==> src/rtl/mem_arbiter.sv <==
// Single-ported RAM arbiter between fetch and data ports: data first, instruction starvation bounded.
// Hit pulses two edges after grant at best; one access in flight; requests are level-held until their hit.
module mem_arbiter #(
  parameter int DPRIO_LIMIT = 4,
  parameter int TIMEOUT     = 64
) (
  input  logic        CLK,
  input  logic        RST,
  input  logic        iREN,
  input  logic [31:0] iaddr,
  output logic        ihit,
  output logic [31:0] iload,
  input  logic        dREN,
  input  logic        dWEN,
  input  logic [31:0] daddr,
  input  logic [31:0] dstore,
  output logic        dhit,
  output logic [31:0] dload,
  output logic        ramREN,
  output logic        ramWEN,
  output logic [31:0] ramaddr,
  output logic [31:0] ramstore,
  input  logic [31:0] ramload,
  input  logic        ram_rdy,
  output logic        mem_err
);

  localparam logic [1:0] IDLE = 2'd0;
  localparam logic [1:0] IACC = 2'd1;
  localparam logic [1:0] DACC = 2'd2;
  localparam logic [1:0] DONE = 2'd3;

  localparam bit          DL_EN   = (DPRIO_LIMIT > 0);
  localparam bit          WD_EN   = (TIMEOUT > 0);
  localparam logic [31:0] DLIM    = 32'(DPRIO_LIMIT);
  localparam logic [31:0] WD_LAST = (TIMEOUT > 0) ? 32'(TIMEOUT - 1) : 32'd0;

  logic [1:0]  state;
  logic [31:0] starve;
  logic [31:0] wd_cnt;
  logic        force_i;
  logic        grant_d;
  logic        grant_i;
  logic        wd_expire;

  always_comb begin
    force_i   = DL_EN && iREN && (starve == DLIM);
    grant_d   = (dREN || dWEN) && !force_i;
    grant_i   = iREN && !grant_d;
    wd_expire = WD_EN && (wd_cnt == WD_LAST);
  end

  // The RAM strobes double as the latched access type: ramWEN high means a data write.
  always_ff @(posedge CLK) begin
    if (RST) begin
      state    <= IDLE;
      starve   <= '0;
      wd_cnt   <= '0;
      ihit     <= 1'b0;
      dhit     <= 1'b0;
      iload    <= '0;
      dload    <= '0;
      ramREN   <= 1'b0;
      ramWEN   <= 1'b0;
      ramaddr  <= '0;
      ramstore <= '0;
      mem_err  <= 1'b0;
    end else begin
      ihit <= 1'b0;
      dhit <= 1'b0;
      case (state)
        IDLE: begin
          wd_cnt <= '0;
          if (grant_d) begin
            state    <= DACC;
            ramWEN   <= dWEN;
            ramREN   <= !dWEN;
            ramaddr  <= daddr;
            ramstore <= dstore;
            if (!iREN)
              starve <= '0;
            else if (starve != DLIM)
              starve <= starve + 32'd1;
          end else if (grant_i) begin
            state    <= IACC;
            ramREN   <= 1'b1;
            ramWEN   <= 1'b0;
            ramaddr  <= iaddr;
            ramstore <= '0;
            starve   <= '0;
          end
        end
        IACC, DACC: begin
          // Completion takes precedence over a watchdog expiry in the same cycle.
          if (ram_rdy) begin
            state  <= DONE;
            ramREN <= 1'b0;
            ramWEN <= 1'b0;
            if (state == IACC) begin
              ihit  <= 1'b1;
              iload <= ramload;
            end else begin
              dhit <= 1'b1;
              if (ramREN)
                dload <= ramload;
            end
          end else if (wd_expire) begin
            state   <= IDLE;
            ramREN  <= 1'b0;
            ramWEN  <= 1'b0;
            mem_err <= 1'b1;
          end else begin
            wd_cnt <= wd_cnt + 32'd1;
          end
        end
        default: state <= IDLE;
      endcase
    end
  end

endmodule

==> config.mk <==
export PLATFORM = ihp-sg13g2
export DESIGN_NAME = mem_arbiter
export DESIGN_NICKNAME = d
export VERILOG_FILES = /design/src/rtl/mem_arbiter.sv
export SDC_FILE = /design/constraint.sdc
export NUM_CORES = 1
export LEC_CHECK = 0
export BUFFER_PORTS_ARGS = -buffer_cell sg13g2_buf_2
export CAP_MARGIN = 5
export CORE_UTILIZATION = 50
export DETAILED_ROUTE_END_ITERATION = 16
export PLACE_DENSITY = 0.77
export REMOVE_ABC_BUFFERS = 1
export SLEW_MARGIN = 20
export SYNTH_ARGS = -nofsm -noshare
export SYNTH_HDL_FRONTEND = slang
export SYNTH_SLANG_ARGS = --single-unit
==> constraint.sdc <==
create_clock -name CLK -period 2.64 [get_ports CLK]
set_input_delay 0.132 -clock CLK [delete_from_list [all_inputs] [get_ports CLK]]
set_output_delay 0.132 -clock CLK [all_outputs]
set_load 0.01 [all_outputs]
==> metrics.csv, run 1 <==
stage,metric,value,unit
floorplanning,Initial Util,51.3,%
setup_path,Crit Reg-Reg Endpoint,ramaddr[6],
setup_path,FF-to-FF path depth,10,
worst_hold_path,Hold WC Path Type,in2reg,
finish,Antenna diodes,0,
sta,RSZ-0062 raised after global routing,no,
power_and_ir_drop,Leak Pwr,0.836,uW
route,via count,9122,
sta,period utilisation layout,87.2,%
logic_synthesis,number of unique standard cell types used by synthesis,37,
sta,Final Hold Slack,22.9,ps
run_status,status,"complete, but fails checks",
route,vias per cell,5.42,
setup_path,Crit. End Element,flip-flop,
sta,Pins Over Slew Limit,0,
setup_path,critical path launch point type,flip-flop,
placed_design,Final GP Congestion,0.629,
finish,layout cell share with drive strength beyond 1,19.7,%
floorplanning,tap cells,0,
worst_hold_path,Worst Hold End,ramaddr[23],
worst_hold_path,Hold Crit Depth,4,
finish,final core occ,69.3,%
clock_network,CTS sink count,199,
global_routing,gr ovfl total,0,
route,DRT Pass-1 Iters,5,
logic_synthesis,most used flip-flop cell after synthesis,dfrbpq_1,
finish,Area Overhead vs Synth,35.2,%
run_status,failing checks,fanout limit,
route,WL per Instance,24.6,um
logic_synthesis,share of the synthesized area in the top cell type,54.3,%
clock_network,clk slew on worst S/H paths,30,ps
clock_network,maximum root-to-sink buffer count,3,
logic_synthesis,largest cells by area after synthesis,"dfrbpq_1 54%, a21oi_1 7.8%, nand2_1 7.7%, mux2_1 3.3%, o21ai_1 2.9%",
job,max-cap viol count,0,
global_routing,number of global-route vias before repair,9270,
clock_network,Post-CTS Setup Bufs,0,
power_and_ir_drop,"IR drop worst, VDD",0.00925,V
sta,pins over their fanout limit,1,
logic_synthesis,"Avg Cell Area, Syn",16.4,um2
route,Iter 0 DRT Violations,434,
placed_design,dpl cells,1558,
placed_design,DPL Wire Length,31900,um
clock_network,Root Buffer Master,buf_8,
route,DRT Wirelength,41300,um
global_routing,Total GRT Usage,10.7,%
setup_path,Crit path required time,2890,ps
sta,Final Hold Fails,0,
logic_synthesis,sequential element share of the synthesized area,54.3,%
global_routing,GR Layer Usage Metal3,16.7,%
setup_path,Critical Path AT,2550,ps
setup_path,flop2flop setup slack,340,ps
floorplanning,chip height,224,um
global_routing,peak-usage layer in the global routing report,Metal2,
setup_path,Crit Path Category,reg2reg,
placed_design,# port buffers,266,
sta,Fmax achieved,434,MHz
floorplanning,die area,50400,um2
clock_network,CTS tree,built,
worst_hold_path,Hold Path Origin,daddr[23],
global_routing,initial antenna violation count,0,
floorplanning,Top Ports,267,
sta,crit path time final,2300,ps
clock_network,clock latency on the worst-skew pair,370,ps
global_routing,GR Util Metal2,27.2,%
global_routing,global-route wire length before repair,64000,um
logic_synthesis,synthesized area,18000,um2
floorplanning,Die X-Extent,224,um
clock_network,H-tree levels,5,
clock_network,Post-CTS Resized,0,
logic_synthesis,Seq cells post-synth,199,
logic_synthesis,synth warn,1,
sta,Worst Tran Pin Value,379,ps
floorplanning,Core Box Area,35000,um2
route,"antenna viol nets, final",0,
sta,Setup-failing EPs final,0,
clock_network,cts bufs inserted,49,
finish,nets,1811,
setup_path,CP Max Fanout,8,
floorplanning,FP Rows,49,
logic_synthesis,"area leader, netlist",dfrbpq_1,
setup_path,Worst R2R Start,starve[27],
finish,Finished Layout Cells,1682,
logic_synthesis,Synth Instances,1097,
route,DRC,0,
sta,headroom to the max-slew limit,84.9,%
power_and_ir_drop,PwrDens,319,nW/um2
global_routing,Metal4 Use GR,0.113,%
sta,clk_skew,6.26,ps
sta,TNS Setup,0,ps
global_routing,largest net degree at the start of global routing,17,
[layer usage]
layer   share of wire [%]  wire length [um]  vias to the layer above
Metal1                  -                 -                     4781
Metal2                 52             21400                     4118
Metal3                 45             18500                      223
Metal4                3.3              1370                        0
Metal5                  0                 0                        -
[stage by stage]
step	setup slack, ps	area [um2]	power (uW)
2_1_floorplan	-856	18600	4650
3_3_place_gp	763	21600	4960
3_5_place_dp	690	21600	4970
4_1_cts	344	24300	7760
5_1_grt	161	24300	7970
6_report	337	24300	7730
[registers in the layout, indices dropped and copies added (netlist names)]
register / flops
ramaddr: 32
mem_err: 1
ramREN: 1
state: 2
iload: 32
wd_cnt: 32
ramstore: 32
starve: 32
dload: 32
ihit: 1
ramWEN: 1
dhit: 1
[area by class of cell]
cell class | instances | area [um2]
fillers | 1632 | 10800
flip-flops and latches | 199 | 9750
multi-input cells | 728 | 6960
repair buffers | 418 | 4130
clock buffers | 49 | 1500
tie cells | 199 | 1440
inverters | 82 | 446
clock inverters | 7 | 38.1
[critical path, cell delays in order (launching register included)]
cell,delay [ps]
dfrbpq_1,210
nor4_1,200
nand4_1,180
nor4_2,220
nor2_1,160
buf_1,220
buf_1,180
buf_1,190
mux2_1,170
dlygate4sd3_1,390
a21oi_1,70
[cells in the final DEF (no fill, tap or decap), types with 58 or more instances in the layout]
master / n
a21oi_1: 155
buf_1: 84
buf_2: 266
dfrbpq_1: 199
dlygate4sd3_1: 68
inv_1: 89
nand2_1: 191
nor2_1: 59
o21ai_1: 58
tiehi: 199
[what timing repair did]
item / CTS / global route
hold buffers: 68 / 0
hold endpoints to repair: 99 / 0
endpoints found under the setup margin: 0 / 0
[Yosys cell counts, types with 4 or more instances]
cell / count
nor4_1: 14
mux2_1: 33
nor4_2: 6
nand4_1: 27
nor3_1: 23
nor2b_1: 9
and2_1: 15
inv_1: 82
buf_2: 15
dfrbpq_1: 199
nor2_1: 59
nor2_2: 4
nand2b_1: 6
buf_8: 5
or2_1: 4
nand3_1: 48
xor2_1: 15
a21oi_1: 155
o21ai_1: 58
buf_1: 60
and3_1: 4
nand2_1: 191
or3_1: 9
a21o_1: 12
xnor2_1: 20
buf_4: 7
[report_power, final]
group	switching [uW]	internal, uW
clock	910	1810
sequential	57.5	4270
combinational	392	298
total	1360	6370
[how the worst max path moves through the flow]
stage            endpoint  startpoint  depth (start not counted)  slack, ps
4_1_cts        ramaddr[6]  starve[27]                         10        340
3_3_place_gp   ramaddr[6]  starve[27]                          9        760
5_1_grt        ramaddr[6]  starve[27]                         10        160
3_5_place_dp   ramaddr[5]  starve[27]                          9        690
2_1_floorplan   starve[6]  starve[27]                          6       -860
6_report       ramaddr[6]  starve[27]                         10        340
[logic make-up (layout without fill, tap and decap cells)]
kind of cell | Yosys count | count (layout) | synth area share [%]
flops | 199 | 199 | 54.3
simple gates | 432 | 432 | 20.8
buf+inv | 169 | 556 | 6.89
other cells | 1 | 199 | 0.0404
mux | 33 | 33 | 3.34
xor+xnor | 35 | 35 | 2.83
compound gates | 228 | 228 | 11.8
Note: power is estimated with default switching activity, not from simulation.
==> run 2, diff against run 1 <==
--- a/config.mk
+++ b/config.mk
@@ -7,6 +7,7 @@
 export LEC_CHECK = 0
 export BUFFER_PORTS_ARGS = -buffer_cell sg13g2_buf_2
 export CAP_MARGIN = 5
+export CORE_ASPECT_RATIO = 0.8
 export CORE_UTILIZATION = 50
 export DETAILED_ROUTE_END_ITERATION = 16
 export PLACE_DENSITY = 0.77
==> run 2 against run 1 <==
  * The flow still finishes with violations (fanout limit)
  * Combinational power is 0.6% higher
  * Clock power hardly changed
  * Flip-flop and latch count stayed put
  * Count of clock-buffer cells in the layout stayed put
  * Setup slack better by 270 ps
  * Core utilization is 0.23 points lower
  * Cell count is 0.12% lower
  * Register-to-register slack better by 270 ps
  * Routed wire length is 1.8% higher
  * Sequential share of layout area hardly changed
  * Final area hardly changed
==> metrics.csv, run 2 (same netlist as run 1, synthesis figures left out) <==
stage,metric,value,unit
setup_path,Crit Reg-Reg Endpoint,ramstore[16],
sta,slack of the critical path,603,ps
setup_path,Critical Path AT,2280,ps
setup_path,Crit. End Element,flip-flop,
route,DRT Pass-1 Iters,5,
sta,pins over their fanout limit,1,
sta,Worst Tran Pin Value,400,ps
setup_path,critical path launch point type,flip-flop,
setup_path,CP Max Fanout,8,
floorplanning,Initial Util,51.1,%
route,DRC,0,
route,Metal3 WL post-DR,18900,um
clock_network,maximum root-to-sink buffer count,3,
clock_network,CTS tree,built,
finish,Finished Layout Cells,1680,
sta,RSZ-0062 raised after global routing,no,
setup_path,flop2flop setup slack,600,ps
route,DR WL Metal4,1660,um
run_status,status,"complete, but fails checks",
placed_design,dpl cells,1556,
sta,Fmax achieved,491,MHz
finish,nets,1809,
sta,crit path time final,2040,ps
placed_design,# port buffers,266,
floorplanning,Top Ports,267,
route,"antenna viol nets, final",0,
setup_path,CP peak stage delay,230,ps
sta,clk_skew,9.29,ps
worst_hold_path,Hold Path Origin,daddr[10],
route,vias per cell,5.52,
finish,"most common cell after layout, fill and taps aside",buf_2,
route,Iter 0 DRT Violations,462,
power_and_ir_drop,"IR drop worst, VDD",0.0105,V
setup_path,Worst R2R Start,starve[27],
sta,Pins Over Slew Limit,0,
placed_design,DPL Wire Length,32200,um
route,DRT Wirelength,42100,um
setup_path,Crit Path Category,reg2reg,
global_routing,number of global-route vias before repair,9455,
worst_hold_path,Hold Crit Depth,4,
sta,period utilisation layout,77.2,%
floorplanning,chip height,204,um
route,Metal2 WL,21500,um
sta,headroom to the max-slew limit,84.1,%
clock_network,Root Buffer Master,buf_8,
job,max-cap viol count,0,
worst_hold_path,Hold WC Path Type,in2reg,
sta,TNS Setup,0,ps
sta,Final Hold Fails,0,
placed_design,Final GP Congestion,0.613,
worst_hold_path,Worst Hold End,ramaddr[10],
setup_path,cells along the critical path,"nor4_1, nand4_1, nor4_2, nor2_1, buf_1, buf_1, buf_1, buf_1, nand3_1, a21oi_1",
clock_network,clock latency on the worst-skew pair,380,ps
sta,Setup-failing EPs final,0,
global_routing,largest net degree at the start of global routing,17,
clock_network,CTS sink count,199,
route,via count,9266,
global_routing,global-route wire length before repair,64100,um
power_and_ir_drop,PwrDens,319,nW/um2
finish,Filler Cells Inserted,1617,
finish,Area Overhead vs Synth,35.1,%
floorplanning,die area,50500,um2
global_routing,gr ovfl total,0,
clock_network,Post-CTS Setup Bufs,0,
clock_network,cts bufs inserted,49,
global_routing,Total GRT Usage,10.8,%
finish,Antenna diodes,0,
setup_path,"Max stage delay cell, worst path",nor4_2,
route,WL per Instance,25.0,um
global_routing,initial antenna violation count,0,
setup_path,Crit path buffers/inverters,4,
floorplanning,FP Rows,44,
power_and_ir_drop,total power,7750,uW
run_status,failing checks,fanout limit,
setup_path,"CP delay by family, top",simple AND/OR/NAND/NOR gates,
finish,layout cell share with drive strength beyond 1,19.8,%
placed_design,Setup Slack @ Placement,632,ps
finish,most frequent cells in the layout,"266 x buf_2, 199 x dfrbpq_1, 199 x tiehi",
setup_path,critical path's most frequent cell,buf_1,
floorplanning,tap cells,0,
clock_network,H-tree levels,5,
clock_network,clk slew on worst S/H paths,30,ps
floorplanning,Core Box Area,35100,um2
power_and_ir_drop,Leak Pwr,0.847,uW
setup_path,Crit path required time,2880,ps
setup_path,FF-to-FF path depth,10,
floorplanning,Die X-Extent,247,um
==> run 2: changes by cell type in the layout (fill, tap and decap cells not counted) <==
cell / change
buf_1: -2
==> run 2: timing repair <==
action	in CTS	in global routing
resized for setup	0	0
endpoints found under the setup margin	0	0
hold buffers	66	2
endpoints found under the hold margin	98	2
==> run 2: how the worst max path moves through the flow <==
stage / from / to / cells past startpoint
after detailed placement: starve[27] / ramaddr[31] / 9
after global placement: starve[27] / ramaddr[1] / 9
after floorplan: starve[27] / starve[6] / 6
after CTS: starve[27] / ramaddr[31] / 9
final: starve[27] / ramstore[16] / 10
after global routing: starve[7] / ramstore[16] / 10
==> run 2: tightest hold or removal path: stages <==
cell	delay, ps
buf_2	60
inv_1	30
mux2_1	90
a21oi_1	50
==> run 2: area by class of cell <==
type | count | area (um2) | area share, %
clock buffer | 49 | 1500 | 6.20
clock inverter | 7 | 38.1 | 0.157
inverter | 82 | 446 | 1.84
multi-input combinational | 728 | 6960 | 28.7
sequential | 199 | 9750 | 40.2
tie | 199 | 1440 | 5.95
timing repair buffer | 416 | 4120 | 17.0
==> run 2: routing by layer <==
metal	GRT usage, %	part of all wire (%)	vias up
Metal1	-	-	4773
Metal2	26.3	51	4244
Metal3	17.4	45	249
Metal4	0.548	3.9	0
Metal5	0	0	-
==> run 2: power breakdown <==
part           internal [uW]  switching [uW]
combinational            298             396
clock                   1810             918
sequential              4270            60.6
==> run 2: per-stage QoR <==
stage / util, % / hold WS (ps) / cell area (um2)
floorplan: - / 185 / 18600
detailed placement: 61.5 / 281 / 21600
CTS: 69.0 / 0.0357 / 24200
global route: 69.1 / 0.714 / 24300
finish: 69.1 / 19.7 / 24300
global placement: 61.5 / 279 / 21600
==> run 3, diff against run 2 <==
--- a/config.mk
+++ b/config.mk
@@ -5,6 +5,7 @@
 export SDC_FILE = /design/constraint.sdc
 export NUM_CORES = 1
 export LEC_CHECK = 0
+export ABC_AREA = 1
 export BUFFER_PORTS_ARGS = -buffer_cell sg13g2_buf_2
 export CAP_MARGIN = 5
 export CORE_ASPECT_RATIO = 0.8
==> constraint.sdc (replaced) <==
create_clock -name CLK -period 2.1 [get_ports CLK]
set_input_delay 0.105 -clock CLK [delete_from_list [all_inputs] [get_ports CLK]]
set_output_delay 0.105 -clock CLK [all_outputs]
set_load 0.01 [all_outputs]
==> run 3 against run 2 <==
  * The flow still finishes with violations (fanout limit)
  * Global-route usage is 1.8 points higher
  * Total power is 55% higher
  * Count of clock-buffer cells in the layout stayed put
  * Synthesized cell count is 2.6% lower
  * Fmax is 2.0% lower
==> metrics.csv, run 3 <==
stage,metric,value,unit
setup_path,Crit path required time,2360,ps
route,DRC,0,
route,Iter 0 DRT Violations,833,
logic_synthesis,share of the synthesized area in the top cell type,57.6,%
global_routing,number of global-route vias before repair,9894,
floorplanning,Initial Util,50.7,%
sta,slack of the critical path,20.6,ps
logic_synthesis,synthesized area,16900,um2
power_and_ir_drop,Leak Pwr,0.733,uW
logic_synthesis,most used flip-flop cell after synthesis,dfrbpq_1,
sta,Fmax achieved,481,MHz
sta,clk_skew,12.0,ps
finish,Register Area,9750,um2
setup_path,Critical Path AT,2340,ps
sta,pins over their fanout limit,1,
worst_hold_path,Hold WC Path Type,in2reg,
global_routing,gr ovfl total,0,
floorplanning,Top Ports,267,
logic_synthesis,most common cell in the netlist,dfrbpq_1,
sta,Setup-failing EPs final,0,
sta,headroom to the max-slew limit,83.1,%
logic_synthesis,commonest cells in the netlist,"199 x dfrbpq_1, 187 x a21oi_1, 141 x o21ai_1, 132 x inv_1, 125 x nand2_1",
finish,layout cell share with drive strength beyond 1,20.4,%
sta,TNS Setup,0,ps
placed_design,Final GP Congestion,0.627,
floorplanning,Die X-Extent,241,um
sta,Final Hold Slack,13.2,ps
floorplanning,die area,48000,um2
clock_network,CTS sink count,199,
setup_path,Crit. End Element,flip-flop,
run_status,failing checks,fanout limit,
floorplanning,Core Box Area,33400,um2
logic_synthesis,sequential element share of the synthesized area,57.6,%
placed_design,Setup Slack @ Placement,27.3,ps
logic_synthesis,Synth Instances,1069,
placed_design,DPL Wire Length,30800,um
job,max-cap viol count,0,
setup_path,critical path launch point type,flip-flop,
setup_path,CP Max Fanout,6,
clock_network,Root Buffer Master,buf_8,
placed_design,dpl cells,1571,
route,via count,10200,
finish,"most common cell after layout, fill and taps aside",buf_2,
clock_network,CTS tree,built,
logic_synthesis,"area leader, netlist",dfrbpq_1,
route,WL per Instance,26.5,um
logic_synthesis,synth warn,1,
sta,RSZ-0062 raised after global routing,yes,
run_status,status,"complete, but fails checks",
logic_synthesis,largest cells by area after synthesis,"dfrbpq_1 58%, a21oi_1 10%, o21ai_1 7.6%, nand2_1 5.4%, inv_1 4.2%",
global_routing,Total GRT Usage,12.6,%
logic_synthesis,Seq cells post-synth,199,
finish,most frequent cells in the layout,"277 x buf_2, 199 x tiehi, 196 x dfrbpq_1",
finish,Finished Layout Cells,1776,
sta,Pins Over Slew Limit,0,
finish,Area Overhead vs Synth,47.2,%
clock_network,clk slew on worst S/H paths,30,ps
global_routing,global-route wire length before repair,70000,um
power_and_ir_drop,PwrDens,481,nW/um2
sta,period utilisation layout,99.0,%
sta,Worst Tran Pin Value,424,ps
logic_synthesis,"Avg Cell Area, Syn",15.8,um2
finish,nets,1905,
finish,Antenna diodes,0,
route,vias per cell,5.72,
finish,Multi-input gate area,5950,um2
finish,final core occ,74.6,%
global_routing,initial antenna violation count,0,
clock_network,clock latency on the worst-skew pair,380,ps
floorplanning,tap cells,0,
global_routing,largest net degree at the start of global routing,17,
setup_path,Crit Path Category,reg2reg,
sta,crit path time final,2080,ps
finish,Filler Cells Inserted,1397,
floorplanning,chip height,200,um
logic_synthesis,number of unique standard cell types used by synthesis,28,
placed_design,# port buffers,266,
clock_network,maximum root-to-sink buffer count,3,
route,DRT Pass-1 Iters,5,
clock_network,H-tree levels,5,
route,"antenna viol nets, final",0,
sta,Final Hold Fails,0,
floorplanning,FP Rows,43,
route,DRT Wirelength,47000,um
power_and_ir_drop,"IR drop worst, VDD",0.00718,V
clock_network,cts bufs inserted,49,
[run 3: changes by cell type after synthesis, moves of 9 or more]
cell / change
mux2_1: -33
nand4_1: -12
and2_1: -12
xnor2_1: -19
nand3_1: -23
o21ai_1: +83
xor2_1: -15
or3_1: -9
a21o_1: -11
inv_1: +50
nand2_1: -66
a21oi_1: +32
buf_2: -15
nor3_1: +20
[run 3: area by class of cell]
class / instances / area share [%]
Timing Repair Buffer: 520 / 22.0
Clock inverter: 7 / 0.153
Inverter: 135 / 3.01
Sequential cell: 199 / 39.1
Multi-Input combinational cell: 667 / 23.9
Clock buffer: 49 / 6.03
Tie cell: 199 / 5.79
[run 3: path summary, 6_finish.rpt]
path                                start         end  slack (ps)  cells past startpoint
worst max-delay path            starve[0]  starve[25]          20                     16
worst min-delay path             iaddr[8]  ramaddr[8]          10                      3
worst max register to register  starve[0]  starve[25]          20                     16
worst min register to register  iload[12]   iload[12]         280                      2
[run 3: repair_timing]
action	CTS	global route
endpoints found under the hold margin	133	0
hold buffers	130	0
setup buffers	0	19
endpoints found under the setup margin	0	35
resized for setup	0	13
[run 3: metrics by stage]
step,instance area (um2),power [uW]
after detailed placement,21100,8140
after global placement,21100,8080
after global routing,24900,12400
after CTS,24700,11800
final,24900,12000
after floorplan,17900,7140
[run 3: cells by family after synthesis]
logic type | count (synthesis) | share of synthesized area, %
XOR/XNOR | 1 | 0.0857
AND/OR/NAND/NOR | 321 | 16.0
flip-flops | 199 | 57.6
AO/OA/AOI/OAI | 345 | 18.9
other | 1 | 0.0429
buffers and inverters | 202 | 7.36
[run 3: worst max-delay path: stages (launching register included)]
cell,delay (ps)
dfrbpq_2,200
nand2_2,60
nor2_2,70
nand4_1,180
nor3_2,170
nand2_2,80
nor2_2,80
nand2_2,70
nor3_2,90
nand4_1,180
nor3_2,170
nand3_1,150
nor3_2,140
buf_8,110
nand3_1,100
nand2_1,70
nor2_2,30
[run 3: power by group]
| part | internal, uW | switching, uW | total, uW |
|---|---|---|---|
| Combinational | 952 | 1390 | 2340 |
| Clock | 2270 | 1180 | 3450 |
| Sequential | 5930 | 263 | 6200 |
| Total | 9160 | 2830 | 12000 |
[run 3: layer usage]
metal / routed length (um) / vias to the layer above / track usage [%]
Metal5: 95 / - / 0
Metal4: 3490 / 18 / 1.11
Metal3: 19400 / 524 / 18.8
Metal2: 24000 / 4660 / 32.1
Metal1: - / 4955 / -
